==> src/rtl/vga_text_renderer.sv <==
// vga_text_renderer: text-mode VGA pixel pipeline (timing, text/font fetch, cursor blink)
module vga_text_renderer #(
  parameter int H_ACTIVE = 640,
  parameter int H_FP = 16,
  parameter int H_SYNC = 96,
  parameter int H_BP = 48,
  parameter int V_ACTIVE = 480,
  parameter int V_FP = 10,
  parameter int V_SYNC = 2,
  parameter int V_BP = 33,
  parameter int COLS = 80,
  parameter int ROWS = 30
) (
  input  logic        clk,
  input  logic        rst_n,
  output logic [11:0] text_addr,
  input  logic [15:0] text_data,
  output logic [11:0] font_addr,
  input  logic [7:0]  font_data,
  input  logic        cursor_en,
  input  logic [6:0]  cursor_x,
  input  logic [4:0]  cursor_y,
  output logic        fb,
  output logic [3:0]  fg_color,
  output logic [3:0]  bg_color,
  output logic        hsync,
  output logic        vsync,
  output logic        de,
  output logic        frame_start
);
  localparam int H_TOTAL = H_ACTIVE + H_FP + H_SYNC + H_BP;
  localparam int V_TOTAL = V_ACTIVE + V_FP + V_SYNC + V_BP;
  logic [9:0] h_cnt, v_cnt;
  logic [4:0] frame_cnt;
  logic       cur_en_q;
  logic [6:0] cur_x_q;
  logic [4:0] cur_y_q;
  logic       h_wrap, v_wrap, act0, hs0, vs0, origin;
  logic       act1, hs1, vs1, fs1;
  logic [3:0] g1;
  logic [2:0] px1;
  logic [6:0] col1;
  logic [4:0] row1;
  logic       act2, hs2, vs2, fs2, hit2;
  logic [2:0] px2;
  logic [3:0] fg2, bg2;
  logic       hit1, fb_raw;
  assign h_wrap = h_cnt == 10'(H_TOTAL - 1);
  assign v_wrap = v_cnt == 10'(V_TOTAL - 1);
  assign origin = h_cnt == '0 && v_cnt == '0;
  assign act0 = h_cnt < 10'(H_ACTIVE) && v_cnt < 10'(V_ACTIVE);
  assign hs0 = h_cnt >= 10'(H_ACTIVE + H_FP) && h_cnt < 10'(H_ACTIVE + H_FP + H_SYNC);
  assign vs0 = v_cnt >= 10'(V_ACTIVE + V_FP) && v_cnt < 10'(V_ACTIVE + V_FP + V_SYNC);
  // blanking and reset park the address at cell 0 so it never leaves the grid
  assign text_addr = (rst_n && act0 && v_cnt[8:4] < 5'(ROWS)) ?
                     12'(v_cnt[8:4]) * 12'(COLS) + 12'(h_cnt[9:3]) : '0;
  assign font_addr = rst_n ? {text_data[7:0], g1} : '0;
  assign hit1 = cur_en_q && frame_cnt[4] && col1 == cur_x_q && row1 == cur_y_q && &g1[3:1];
  assign fb_raw = font_data[3'd7 - px2];
  always_ff @(posedge clk) begin
    if (!rst_n) begin
      h_cnt <= '0;
      v_cnt <= '0;
      frame_cnt <= '0;
      cur_en_q <= 1'b0;
      cur_x_q <= '0;
      cur_y_q <= '0;
      {act1, hs1, vs1, fs1, g1, px1, col1, row1} <= '0;
      {act2, hs2, vs2, fs2, hit2, px2, fg2, bg2} <= '0;
      fb <= 1'b0;
      fg_color <= '0;
      bg_color <= '0;
      de <= 1'b0;
      hsync <= 1'b1;
      vsync <= 1'b1;
      frame_start <= 1'b0;
    end else begin
      h_cnt <= h_wrap ? '0 : h_cnt + 10'd1;
      if (h_wrap) v_cnt <= v_wrap ? '0 : v_cnt + 10'd1;
      if (h_wrap && v_wrap) frame_cnt <= frame_cnt + 5'd1;
      if (origin) begin
        cur_en_q <= cursor_en;
        cur_x_q <= cursor_x;
        cur_y_q <= cursor_y;
      end
      act1 <= act0;
      hs1 <= hs0;
      vs1 <= vs0;
      fs1 <= act0 && origin;
      g1 <= v_cnt[3:0];
      px1 <= h_cnt[2:0];
      col1 <= h_cnt[9:3];
      row1 <= v_cnt[8:4];
      act2 <= act1;
      hs2 <= hs1;
      vs2 <= vs1;
      fs2 <= fs1;
      hit2 <= hit1;
      px2 <= px1;
      fg2 <= text_data[11:8];
      bg2 <= text_data[15:12];
      fb <= act2 && (fb_raw || hit2);
      fg_color <= act2 ? fg2 : '0;
      bg_color <= act2 ? bg2 : '0;
      de <= act2;
      hsync <= !hs2;
      vsync <= !vs2;
      frame_start <= fs2;
    end
  end
endmodule

==> config.mk <==
export PLATFORM = asap7
export DESIGN_NAME = vga_text_renderer
export DESIGN_NICKNAME = d
export VERILOG_FILES = /design/src/rtl/vga_text_renderer.sv
export SDC_FILE = /design/constraint.sdc
export NUM_CORES = 1
export LEC_CHECK = 0
export BUFFER_PORTS_ARGS = -buffer_cell BUFx4_ASAP7_75t_R
export CAP_MARGIN = 20
export CORE_MARGIN = 2
export CORE_UTILIZATION = 51
export CORNER = WC
export CTS_BUF_LIST = BUFx8_ASAP7_75t_R BUFx16f_ASAP7_75t_R
export DETAILED_ROUTE_END_ITERATION = 10
export PLACE_DENSITY = 0.83
export SYNTH_ARGS = -nofsm -noshare
export SYNTH_HDL_FRONTEND = slang
export SYNTH_SLANG_ARGS = --single-unit
==> constraint.sdc <==
# times in ps, capacitances in fF
create_clock -name clk -period 475 [get_ports clk]
set_input_delay 0 -clock clk [delete_from_list [all_inputs] [get_ports clk]]
set_output_delay 0 -clock clk [all_outputs]
set_load 2 [all_outputs]
======== Word-level counts from Yosys, hierarchy flattened ========
Cells that the tools add are included.
cells by class
  $lt $le $gt $ge ......................... 8
  bitwise logic cells ..................... 1
  multiply operators ...................... 1
  multiplexer cells ....................... 5
  equality and inequality tests ........... 4
  reduce and logical (&&, ||, !) cells .... 21
  $add $sub $neg .......................... 5
operator list
  cell                     count
  $mux W12                 2
  $add A10 B1 Y10 const B  2
  $eq A10 B10 Y1 const B   2
  $logic_not A10 Y1        2
  $lt A10 B10 Y1 const B   2
  $lt A10 B9 Y1 const B    2
  $logic_and A1 B1 Y1      13
  $add A12 B7 Y12          1
  $ge A10 B10 Y1 const B   1
  $ge A10 B9 Y1 const B    1
  $mux W10                 1
  $mul A5 B3 Y8 const B    1
  $eq A7 B7 Y1             1
  $add A5 B1 Y5 const B    1
  $eq A5 B5 Y1             1
  $lt A5 B5 Y1 const B     1
  $lt A3 B4 Y1 const B     1
  $bmux W1 S3              1
  $reduce_and A3 Y1        1
  $sub A3 B3 Y3 const A    1
  $logic_not A1 Y1         2
  $reduce_and A2 Y1        1
  $reduce_or A2 Y1         1
  $logic_or A1 B1 Y1       1
  2 further kinds          2
word-level totals
  output and inout port bits .............. 37
  flip-flop bits (word level) ............. 90
  input bits .............................. 39
  word-level logic and storage cells ...... 74

======== Longest topological paths before layout ========
Gate-level depths: netlist of the first run.
  depth after elaboration ................. 5
  depth in mapped cells ................... 9
  depth with buffers taken out ............ 8

======== Worst setup path before layout of the first run ========
No wires, ideal clock.
  path kind ............................... register to output
  from .................................... register v_cnt[4]
  to ...................................... output port text_addr[10]
  path buffers ............................ 1
  arrival ................................. 541.6 ps
  path slack .............................. -66.6 ps
  stages on the path, launching flop included .. 10
  required time ........................... 475.0 ps
  path through ............................ DFFHQNx1 -> BUFx2 -> NOR2x1 -> FAx1 -> NOR2x1 -> AO22x1 -> OA221x2 -> NAND3x1 -> FAx1 -> AND3x1
between the ends
  word-level cells in the longest chain between the ends .. 5
  elaborated cells on any way between the ends .. 8
  those cells by class .................... add/sub (1); mul (1); order compare (2); mux (1); reduce/logical (3)
RTL lines
  what                                                                     line  text
  start, declared                                                          33    logic [9:0] h_cnt, v_cnt;
  start signal, assigned                                                   79    if (h_wrap) v_cnt <= v_wrap ? '0 : v_cnt + 10'd1;
  parallel branches: the longest is 4 deep, another holds $add A12 B7 Y12  n/a
  $mux W12 *                                                               55    assign text_addr = (rst_n && act0 && v_cnt[8:4] < 5'(ROWS)) ?
  end, declared                                                            16    output logic [11:0] text_addr,
Every way passes the cells marked *.

======== Worst setup path after layout of the first run ========
  from .................................... register h_cnt[7]
  to ...................................... output port text_addr[10]
between the ends
  word-level cells in the longest chain between the ends .. 5
  elaborated cells on any way between the ends .. 6
  those cells by class .................... add/sub (1); order compare (1); mux (1); reduce/logical (3)
RTL lines
  what                              line  text
  start, declared                   33
  start signal, assigned            78    h_cnt <= h_wrap ? '0 : h_cnt + 10'd1;
  $lt A10 B10 Y1                    51    assign act0 = h_cnt < 10'(H_ACTIVE) && v_cnt < 10'(V_ACTIVE);
  $logic_and A1 B1 Y1               51
  $logic_and A1 B1 Y1 (2 in a row)  55
  $mux W12 *                        55
Mark *: on every way between the ends. The rest lies on a longest branch, timed or not.

==> metrics.txt, run 1 <==
status=finished with violations; failing checks=setup timing; Core Rows=38; total clock sinks=90; PortBufs=75; Peak VDD IR=2.66 mV; hold slack=9.12 ps; initial core utilization=53.4%; most frequent cells in the layout=DFFHQNx1, BUFx4, BUFx2; min cycle time layout=561 ps; final worst setup slack=-86.3 ps; Vias=3,862; crit path to=text_addr[10]; Routed Antenna Nets=0; Arr. time, crit path=561 ps; WHS Path Cells=3; synth unique cells=37; Mapped Nets=462; drt drc=0; CTS tree=done; CTS Root Cell=BUFx8; final core occ=68.3%; area grow syn2layout=27.8%; Synth top area share=45.2%; ys flop type=DFFHQNx1; Final Non-Filler Cells=626; Top Ports=76; most common cell after layout, fill and taps aside=DFFHQNx1; Critical R2R Launch=v_cnt[4]; htree depth=3; grt ovf=0; period utilisation layout=118%; Die Wd=14.7 um; share of cells above drive strength 1=51.1%; CTS clk-pin slew, worst paths=27 ps; core box area=109 sq um; final net count=587; Critical path origin=h_cnt[7]; largest net degree at the start of global routing=42; leakage=1080 nW; placed cell count=567; RSZ-0062 raised after global routing=yes; Worst Setup End Kind=output pin; Rel. slew slack=39.4%; f_max=1.78 GHz; Reg2Reg Setup Slack=-2 ps; final setup vio count=7; sequential area share after synthesis=45.2%; gr usage total=6.18%; vias in the first global route=3,622; CTS Buf Count=9; largest cells by area after synthesis=DFFHQNx1, NOR2x1, AND2x2; Synth area leader=DFFHQNx1; syn avg cell area=0.138 sq um; Antenna diodes=0; Worst Setup Slack post-DPL=-15.0 ps; CTS max path bufs=2; highest net fanout along the worst path=4; Mapped Cells=420; area of the die=215 sq um; Final HPWL DP=831 um; RR Endpoint=v_cnt[9]; Hold Vio Cnt, Final=0; clock latency reported for the late side of the worst-skew pair=78 ps; max_cap viols=0; Routability Congestion=0.550; #FFs+latches synth=90; worst r2r path cells=8; first-pass GRT wire length=1720 um; final WL=1110 um; worst slew pin tran=194 ps; Detailed Route Iter0 Violations=118; CP Data Required Time=475 ps; worst clock skew=5.63 ps; CP startpoint kind=flop; kind of critical path=reg -> out; DR vias/cell=6.17; Pre-Repair DR Iteration Count=3; Hold Crit Class=in -> reg; PwrDens=4790 nW/um^2; fillcell total=491; Mapped Area=58.0 sq um; Max Slew Vio Count=0; asr flop ratio synth=0%; Yosys Warn Count=1; per-cell routed wire length=1.77 um; Die Y-Extent=14.7 um
-- metrics by stage --
stage                     TNS, ps  area [sq um]  total power, mW
final                        -256          74.2            0.356
after global routing         -385          74.2            0.364
after CTS                    -209          73.2            0.356
after detailed placement    -15.0          67.3            0.231
after global placement      -9.88          67.3            0.231
after floorplan             -28.8          58.3            0.223
-- synth_stat cells (4+ instances only) --
master	number
DFFHQNx1	90
INVx1	41
NOR2x1	38
AND2x2	37
BUFx2	32
AND3x1	26
NAND2x1	24
XNOR2x2	18
OA211x2	17
OR3x1	15
OAI21x1	10
OR2x2	10
XOR2x2	9
AND4x1	7
BUFx6f	5
AO21x1	4
-- layer usage --
metal | global-route usage, % | routed length, um | share of wire, % | vias up
M1 | - | - | - | 1577
M2 | 12.8 | 408 | 37 | 2029
M3 | 12.6 | 550 | 50 | 199
M4 | 2.45 | 101 | 9.1 | 57
M5 | 2.30 | 45 | 4.1 | 0
M6 | 0 | 0 | 0 | 0
M7 | 0 | 0 | 0 | -
-- area by class of cell --
| cell class | count | area [sq um] | area share [%] |
|---|---|---|---|
| multi-input combinational | 248 | 26.7 | 36.0 |
| sequential | 90 | 26.3 | 35.4 |
| timing repair buffer | 155 | 14.4 | 19.4 |
| tap | 76 | 2.22 | 2.99 |
| inverter | 41 | 1.87 | 2.52 |
| clock buffer | 10 | 1.75 | 2.36 |
| clock inverter | 6 | 0.991 | 1.34 |
-- kinds of logic (layout without fill, tap and decap cells) --
family / Yosys count / after routing / synth area share, %
simple gates: 174 / 174 / 27.7
flops: 90 / 90 / 45.2
buf+inv: 82 / 212 / 9.07
compound gates: 42 / 42 / 8.89
xor+xnor: 29 / 29 / 8.07
fa+ha+maj: 3 / 3 / 1.06
-- report_power, final --
group          internal (mW)  switching, mW  leakage (nW)
registers              0.184        0.00378           239
logic                 0.0243         0.0158           800
clock network         0.0620         0.0646          42.4
-- worst max-delay path, stage by stage (launching register included) --
cell and delay, ps:
DFFHQNx1 93, NOR2x2 27, FAx1 67, NOR2x1 33
AO22x2 46, OA221x2 55, NAND3x1 27, FAx1 58
AND3x2 51, BUFx6f 26
-- state kept, by name (all words and copies together) (netlist names), 3 cells and up --
name	count
px1	3
h_cnt	10
px2	3
row1	5
fg2	4
v_cnt	10
frame_cnt	5
bg2	4
cur_y_q	5
fg_color	4
cur_x_q	7
g1	4
bg_color	4
col1	7
-- worst min-delay path by stage --
stage                  start  slack (ps)         end
2_1_floorplan  text_data[12]          10      bg2[0]
3_3_place_gp    text_data[9]          48      fg2[1]
3_5_place_dp    text_data[9]          48      fg2[1]
4_1_cts          cursor_y[2]           8  cur_y_q[2]
5_1_grt          cursor_y[3]           6  cur_y_q[3]
6_report         cursor_y[3]           9  cur_y_q[3]
-- timing repair --
action | 4_1_cts | 5_1_grt
gates resized for setup | 18 | 20
pin swaps | 7 | 9
hold buffers | 30 | 0
setup endpoints to repair | 12 | 11
hold endpoints to repair | 40 | 0
setup buffers | 6 | 9
Note: power is estimated with default switching activity, not from simulation.
==> inputs of run 2 (changes only) <==
--- a/config.mk
+++ b/config.mk
@@ -5,14 +5,15 @@
 export SDC_FILE = /design/constraint.sdc
 export NUM_CORES = 1
 export LEC_CHECK = 0
+export ABC_AREA = 1
 export BUFFER_PORTS_ARGS = -buffer_cell BUFx4_ASAP7_75t_R
 export CAP_MARGIN = 20
 export CORE_MARGIN = 2
-export CORE_UTILIZATION = 51
+export CORE_UTILIZATION = 52
 export CORNER = WC
 export CTS_BUF_LIST = BUFx8_ASAP7_75t_R BUFx16f_ASAP7_75t_R
 export DETAILED_ROUTE_END_ITERATION = 10
-export PLACE_DENSITY = 0.83
+export PLACE_DENSITY = 0.84
 export SYNTH_ARGS = -nofsm -noshare
 export SYNTH_HDL_FRONTEND = slang
 export SYNTH_SLANG_ARGS = --single-unit
==> metrics.txt, run 2 <==
status=finished with violations (unchanged); failing checks=setup timing (unchanged); final net count=663 (was 587); final WL=1160 um (was 1110 um); Vias=4,235 (was 3,862); gr usage total=6.44% (was 6.18%); Mapped Nets=517 (was 462); wl on M2=435 um (was 408 um); Hold Vio Cnt, Final=0 (unchanged); htree depth=3 (unchanged); switching power of the nets=0.0867 mW (was 0.0841 mW); combinational share of power=11.5% (about the same); Largest regs=h_cnt x10, v_cnt x10 (unchanged); Top Ports=76 (unchanged); ys flop type=DFFHQNx1 (unchanged); CP Cell Sequence=AND2x2 -> NOR2x1 -> XNOR2x2 -> OR2x2 -> NOR2x1 -> AND2x2 -> INVx2 -> FAx1 -> AND2x2 -> BUFx6f (was NOR2x2 -> FAx1 -> NOR2x1 -> AO22x2 -> OA221x2 -> NAND3x1 -> FAx1 -> AND3x2 -> BUFx6f); Peak VDD IR=3.74 mV (was 2.66 mV); area of the die=223 sq um (was 215 sq um); Die Wd=14.9 um (was 14.7 um); placed cell count=629 (was 567); WHS Path Cells=3 (unchanged); Overall Power=0.359 mW (was 0.356 mW); synth unique cells=35 (was 37); area grow syn2layout=27.6% (was 27.8%); final core occ=69.5% (was 68.3%); leakage=1110 nW (was 1080 nW); Routed Antenna Nets=0 (unchanged); RSZ-0062 raised after global routing=yes (unchanged); M4 routed WL=88 um (was 101 um); clock power share=36.9% (was 35.6%); Die Y-Extent=14.9 um (was 14.7 um); min cycle time layout=541 ps (was 561 ps); Final TNS setup=-272 ps (was -256 ps); Pre-Repair DR Iteration Count=4 (was 3); cell with the most instances after synthesis=DFFHQNx1 (unchanged); final setup vio count=12 (was 7); Worst Min Path Start=rst_n (was cursor_y[3]); Arr. time, crit path=541 ps (was 561 ps); CP Data Required Time=475 ps (about the same); grt ovf=0 (unchanged); Routability Congestion=0.538 (was 0.550); PwrDens=4530 nW/um^2 (was 4790 nW/um^2); per-cell routed wire length=1.65 um (was 1.77 um); CTS max path bufs=2 (unchanged); clock latency reported for the late side of the worst-skew pair=78 ps (about the same); Rel. slew slack=55.9% (was 39.4%); Synth area leader=DFFHQNx1 (unchanged); M3 routed WL=587 um (was 550 um); largest cells by area after synthesis=DFFHQNx1, NOR2x1, NAND2x1 (was DFFHQNx1, NOR2x1, AND2x2); Crit path top cell by count=AND2x2 (was FAx1); Final Non-Filler Cells=704 (was 626); largest net degree at the start of global routing=32 (was 42); CTS Buf Count=9 (unchanged); CTS clk-pin slew, worst paths=27 ps (about the same); #FFs+latches synth=90 (unchanged); share of cells above drive strength 1=41.9% (was 51.1%); Hold Crit Class=in -> reg (unchanged); kind of critical path=reg -> out (unchanged); Antenna diodes=0 (unchanged); Detailed Route Iter0 Violations=68 (was 118); PortBufs=75 (unchanged); Critical R2R Launch=v_cnt[4] (unchanged); RR Endpoint=v_cnt[3] (was v_cnt[9]); f_max=1.85 GHz (was 1.78 GHz); Worst Setup End Kind=output pin (unchanged); asr flop ratio synth=0% (unchanged); DR vias/cell=6.02 (was 6.17); worst r2r path cells=7 (was 8); Reg2Reg Setup Slack=33 ps (was -2 ps); Yosys Warn Count=1 (unchanged); max_cap viols=0 (unchanged); CTS tree=done (unchanged); period utilisation layout=114% (was 118%); critical path's largest stage delay=102 ps (was 93 ps); CTS Root Cell=BUFx8 (unchanged); Synth top area share=42.2% (was 45.2%); most frequent cells in the layout=DFFHQNx1, BUFx2, BUFx4 (was DFFHQNx1, BUFx4, BUFx2); total clock sinks=90 (unchanged); most common cell after layout, fill and taps aside=DFFHQNx1 (unchanged); share of power burned in registers=51.6% (was 52.9%); Min-Delay Endpoint=hs1 (was cur_y_q[3]); syn avg cell area=0.131 sq um (was 0.138 sq um); drt drc=0 (unchanged); most frequent cells after synthesis=DFFHQNx1, NOR2x1, INVx1, NAND2x1, AND2x2 (was DFFHQNx1, INVx1, NOR2x1, AND2x2, BUFx2); Switching Fraction=24.1% (was 23.7%); Final HPWL DP=867 um (was 831 um); worst slew pin tran=141 ps (was 194 ps); Core Rows=39 (was 38); highest net fanout along the worst path=4 (unchanged); CP startpoint kind=flop (unchanged); first-pass GRT wire length=1940 um (was 1720 um); core box area=114 sq um (was 109 sq um); initial core utilization=54.5% (was 53.4%); Mapped Area=62.2 sq um (was 58.0 sq um); vias in the first global route=4,157 (was 3,622); P_int=0.271 mW (was 0.270 mW); CP max stage cell=DFFHQNx1 (unchanged); Mapped Cells=475 (was 420); Max Slew Vio Count=0 (unchanged); worst clock skew=5.37 ps (was 5.63 ps); sequential area share after synthesis=42.2% (was 45.2%); final worst setup slack=-65.7 ps (was -86.3 ps)
run 2: cell count changes in the layout (fill, tap and decap cells not counted), moves of 14 or more:
| cell | before | now |
|---|---|---|
| NOR2x1 | 37 | 67 |
| AOI21x1 | 1 | 29 |
| NAND2x1 | 24 | 46 |
| INVx1 | 38 | 56 |
| OA211x2 | 17 | 2 |
| AO21x1 | 4 | 18 |
run 2: power groups by stage:
| stage | Sequential, mW | Combinational (mW) | Clock (mW) |
|---|---|---|---|
| floorplan | 0.191 | 0.0259 | 0 |
| global placement | 0.191 | 0.0352 | 0 |
| detailed placement | 0.192 | 0.0356 | 0 |
| CTS | 0.185 | 0.0415 | 0.134 |
| global route | 0.185 | 0.0433 | 0.140 |
| finish | 0.185 | 0.0414 | 0.133 |
run 2: final cells by class:
cell class / instances / area [sq um]
fill: 555 / 34.9
tap: 78 / 2.27
sequential: 90 / 26.2
clock buffer: 10 / 1.90
multi-input combinational: 300 / 31.1
clock inverter: 6 / 0.773
inverter: 62 / 2.87
timing repair buffer: 158 / 14.3
run 2: how the worst max path moves through the flow:
stage	start	to	slack (ps)	cells past startpoint
after global placement	v_cnt[5]	text_addr[10]	5	10
after floorplan	v_cnt[4]	text_addr[10]	8	10
final	v_cnt[5]	text_addr[10]	-66	10
after global routing	v_cnt[5]	text_addr[10]	-92	10
after detailed placement	v_cnt[5]	text_addr[10]	-6	10
after CTS	v_cnt[5]	text_addr[10]	-63	10
run 2: through the flow:
| step | cell area [sq um] | setup WS [ps] | hold WS (ps) |
|---|---|---|---|
| 2_1_floorplan | 62.3 | 8.48 | 9.63 |
| 3_3_place_gp | 72.0 | 5.31 | 47.8 |
| 3_5_place_dp | 72.0 | -5.94 | 47.9 |
| 6_report | 79.4 | -65.7 | 13.6 |
| 5_1_grt | 79.4 | -91.8 | 11.4 |
| 4_1_cts | 79.2 | -63.3 | 10.3 |
run 2: logic make-up after synthesis:
group | share of synthesized area (%)
buffers and inverters | 8.22
AND/OR/NAND/NOR | 29.5
XOR/XNOR | 5.15
AO/OA/AOI/OAI | 13.8
flip-flops | 42.2
adder cells (fa/ha/maj) | 1.19
run 2: critical path: cells and delay by family, from the launching register on:
family,cells,cell delay (ps)
AND/OR/NAND/NOR,6,206
flip-flops,1,102
XOR/XNOR,1,61
adder cells (fa/ha/maj),1,54
buffers and inverters,2,39
run 2: metal layers:
metal	share of wire [%]	track usage [%]
M2	37	13.6
M3	51	13.3
M4	7.6	2.14
M5	4.3	2.17
M6	0	0
M7	0	0
run 2: what timing repair did:
item	4_1_cts	5_1_grt
gates resized for setup	15	1
pin swaps	13	0
hold buffers	51	0
gates cloned	1	0
setup buffers	5	2
endpoints found under the setup margin	12	12
endpoints found under the hold margin	25	0
==> inputs of run 3 (changes only) <==
--- a/config.mk
+++ b/config.mk
@@ -9,11 +9,11 @@
 export BUFFER_PORTS_ARGS = -buffer_cell BUFx4_ASAP7_75t_R
 export CAP_MARGIN = 20
 export CORE_MARGIN = 2
-export CORE_UTILIZATION = 52
+export CORE_UTILIZATION = 57
 export CORNER = WC
 export CTS_BUF_LIST = BUFx8_ASAP7_75t_R BUFx16f_ASAP7_75t_R
 export DETAILED_ROUTE_END_ITERATION = 10
-export PLACE_DENSITY = 0.84
+export PLACE_DENSITY = 0.87
 export SYNTH_ARGS = -nofsm -noshare
 export SYNTH_HDL_FRONTEND = slang
 export SYNTH_SLANG_ARGS = --single-unit
==> constraint.sdc (replaced) <==
# times in ps, capacitances in fF
create_clock -name clk -period 530 [get_ports clk]
set_input_delay 0 -clock clk [delete_from_list [all_inputs] [get_ports clk]]
set_output_delay 0 -clock clk [all_outputs]
set_load 1 [all_outputs]
==> metrics.txt, run 3 (synthesis results as in run 2) <==
Hold Vio Cnt, Final=0 (unchanged); CTS Buf Count=9 (unchanged); RR Endpoint=v_cnt[1] (was v_cnt[3]); status=finished with violations (unchanged); CP Cell Sequence=AND2x2 -> NOR2x1 -> XNOR2x2 -> OR2x2 -> NOR2x1 -> AND2x2 -> INVx2 -> FAx1 -> AND2x2 -> BUFx6f (unchanged); gr usage total=7.01% (was 6.44%); CP startpoint kind=flop (unchanged); area of the die=209 sq um (was 223 sq um); Rel. slew slack=44.0% (was 55.9%); Worst Min Path Start=rst_n (unchanged); Vias=4,185 (was 4,235); htree depth=3 (unchanged); initial core utilization=58.5% (was 54.5%); worst clock skew=5.10 ps (was 5.37 ps); Pre-Repair DR Iteration Count=3 (was 4); largest net degree at the start of global routing=42 (was 32); area grow syn2layout=26.1% (was 27.6%); final net count=657 (was 663); fillcell total=482 (was 555); Detailed Route Iter0 Violations=45 (was 68); Largest regs=h_cnt x10, v_cnt x10 (unchanged); Die Wd=14.4 um (was 14.9 um); Max Slew Vio Count=0 (unchanged); vias in the first global route=4,152 (was 4,157); failing checks=setup timing (unchanged); drt drc=0 (unchanged); CP Data Required Time=530 ps (was 475 ps); most common cell after layout, fill and taps aside=DFFHQNx1 (unchanged); RSZ-0062 raised after global routing=yes (unchanged); CTS clk-pin slew, worst paths=28 ps (was 27 ps); highest net fanout along the worst path=4 (unchanged); Routed Antenna Nets=0 (unchanged); CTS Root Cell=BUFx8 (unchanged); f_max=1.86 GHz; final core occ=73.8% (was 69.5%); grt ovf=0 (unchanged); min cycle time layout=538 ps; per-cell routed wire length=1.70 um (was 1.65 um); final worst setup slack=-7.87 ps (was -65.7 ps); final setup vio count=1 (was 12); Worst Setup End Kind=output pin (unchanged); final WL=1180 um (was 1160 um); max_cap viols=0 (unchanged); share of cells above drive strength 1=41.3% (was 41.9%); most frequent cells in the layout=DFFHQNx1, BUFx2, BUFx4 (unchanged); Min-Delay Endpoint=hs1 (unchanged); Critical R2R Launch=h_cnt[0] (was v_cnt[4]); first-pass GRT wire length=1940 um (unchanged); critical path's largest stage delay=101 ps (was 102 ps); Crit path top cell by count=AND2x2 (unchanged); worst r2r path cells=7 (unchanged); total clock sinks=90 (unchanged); Routability Congestion=0.540 (was 0.538); Antenna diodes=0 (unchanged); Die Y-Extent=14.4 um (was 14.9 um); hold slack=10.0 ps (was 13.6 ps); clock latency reported for the late side of the worst-skew pair=78 ps (about the same); worst slew pin tran=179 ps (was 141 ps); Arr. time, crit path=538 ps (was 541 ps); Final TNS setup=-7.87 ps (was -272 ps); PortBufs=75 (unchanged); PwrDens=3980 nW/um^2 (was 4530 nW/um^2); Hold Crit Class=in -> reg (unchanged); Reg2Reg Setup Slack=77 ps (was 33 ps); Core Rows=38 (was 39); Worst Setup Slack post-DPL=30.1 ps (was -5.94 ps); Final HPWL DP=858 um (was 867 um); kind of critical path=reg -> out (unchanged); leakage=1070 nW (was 1110 nW); CTS max path bufs=2 (unchanged); DR vias/cell=6.01 (was 6.02); WHS Path Cells=3 (unchanged); Peak VDD IR=2.49 mV (was 3.74 mV); CTS tree=done (unchanged); period utilisation layout=101%; CP max stage cell=DFFHQNx1 (unchanged); Top Ports=76 (unchanged); core box area=106 sq um (was 114 sq um)
-- run 3: cell count changes in the layout (fill, tap and decap cells not counted), moves of 2 or more --
cell | previous run | this run
BUFx6f | 8 | 4
BUFx4 | 71 | 73
CKINVDCx5p33 | 0 | 2
INVx3 | 2 | 4
-- run 3: worst max path at each step --
| stage | from | end | slack (ps) | depth (start not counted) |
|---|---|---|---|---|
| after floorplan | v_cnt[4] | text_addr[10] | 51 | 10 |
| after global placement | v_cnt[4] | text_addr[10] | 38 | 10 |
| after detailed placement | v_cnt[4] | text_addr[10] | 30 | 10 |
| after CTS | v_cnt[5] | text_addr[10] | -5 | 10 |
| after global routing | v_cnt[5] | text_addr[10] | -34 | 10 |
| final | v_cnt[5] | text_addr[10] | -8 | 10 |
-- run 3: area by class of cell --
cell class,instances,area [sq um],area share [%]
Clock inverter,7,1.04,1.32
Multi-Input combinational cell,299,30.9,39.4
Tap cell,76,2.22,2.82
Clock buffer,9,1.57,2.01
Inverter,62,2.87,3.66
Timing Repair Buffer,153,13.6,17.3
Sequential cell,90,26.2,33.4
-- run 3: critical path, delay by kind of cell, from the launching register on --
| family | cells | cell delay [ps] |
|---|---|---|
| xor gates and xnor gates | 1 | 60 |
| DFF | 1 | 101 |
| buffers and inverters | 2 | 39 |
| adders and majority gates | 1 | 51 |
| and+or+nand+nor | 6 | 208 |
-- run 3: power breakdown --
part | leakage [nW] | internal [mW] | total [mW] | switching, mW
Combinational | 797 | 0.0197 | 0.0367 | 0.0163
Sequential | 237 | 0.163 | 0.166 | 0.00252
Clock | 39.5 | 0.0508 | 0.109 | 0.0584
-- run 3: what timing repair did --
action                                  in CTS  in global routing
hold endpoints to repair                    25                  0
endpoints found under the setup margin       4                  3
resized for setup                            5                  2
setup buffers                                9                  3
pin swaps                                    8                  4
hold buffers                                51                  0
gates cloned                                 0                  0
-- run 3: layer usage --
layer / track usage [%] / wire (um) / part of all wire (%)
M4: 1.87 / 81 / 6.9
M6: 0 / 0 / 0
M2: 14.1 / 426 / 36
M3: 15.4 / 625 / 53
M7: 0 / 0 / 0
M5: 2.60 / 48 / 4.1
-- run 3: stage by stage --
| step | instances | total power, mW | cell area, sq um |
|---|---|---|---|
| 3_3_place_gp | 617 | 0.203 | 71.0 |
| 5_1_grt | 696 | 0.319 | 78.5 |
| 3_5_place_dp | 617 | 0.203 | 71.0 |
| 6_report | 696 | 0.312 | 78.5 |
| 4_1_cts | 693 | 0.313 | 78.2 |
| 2_1_floorplan | 475 | 0.194 | 62.2 |
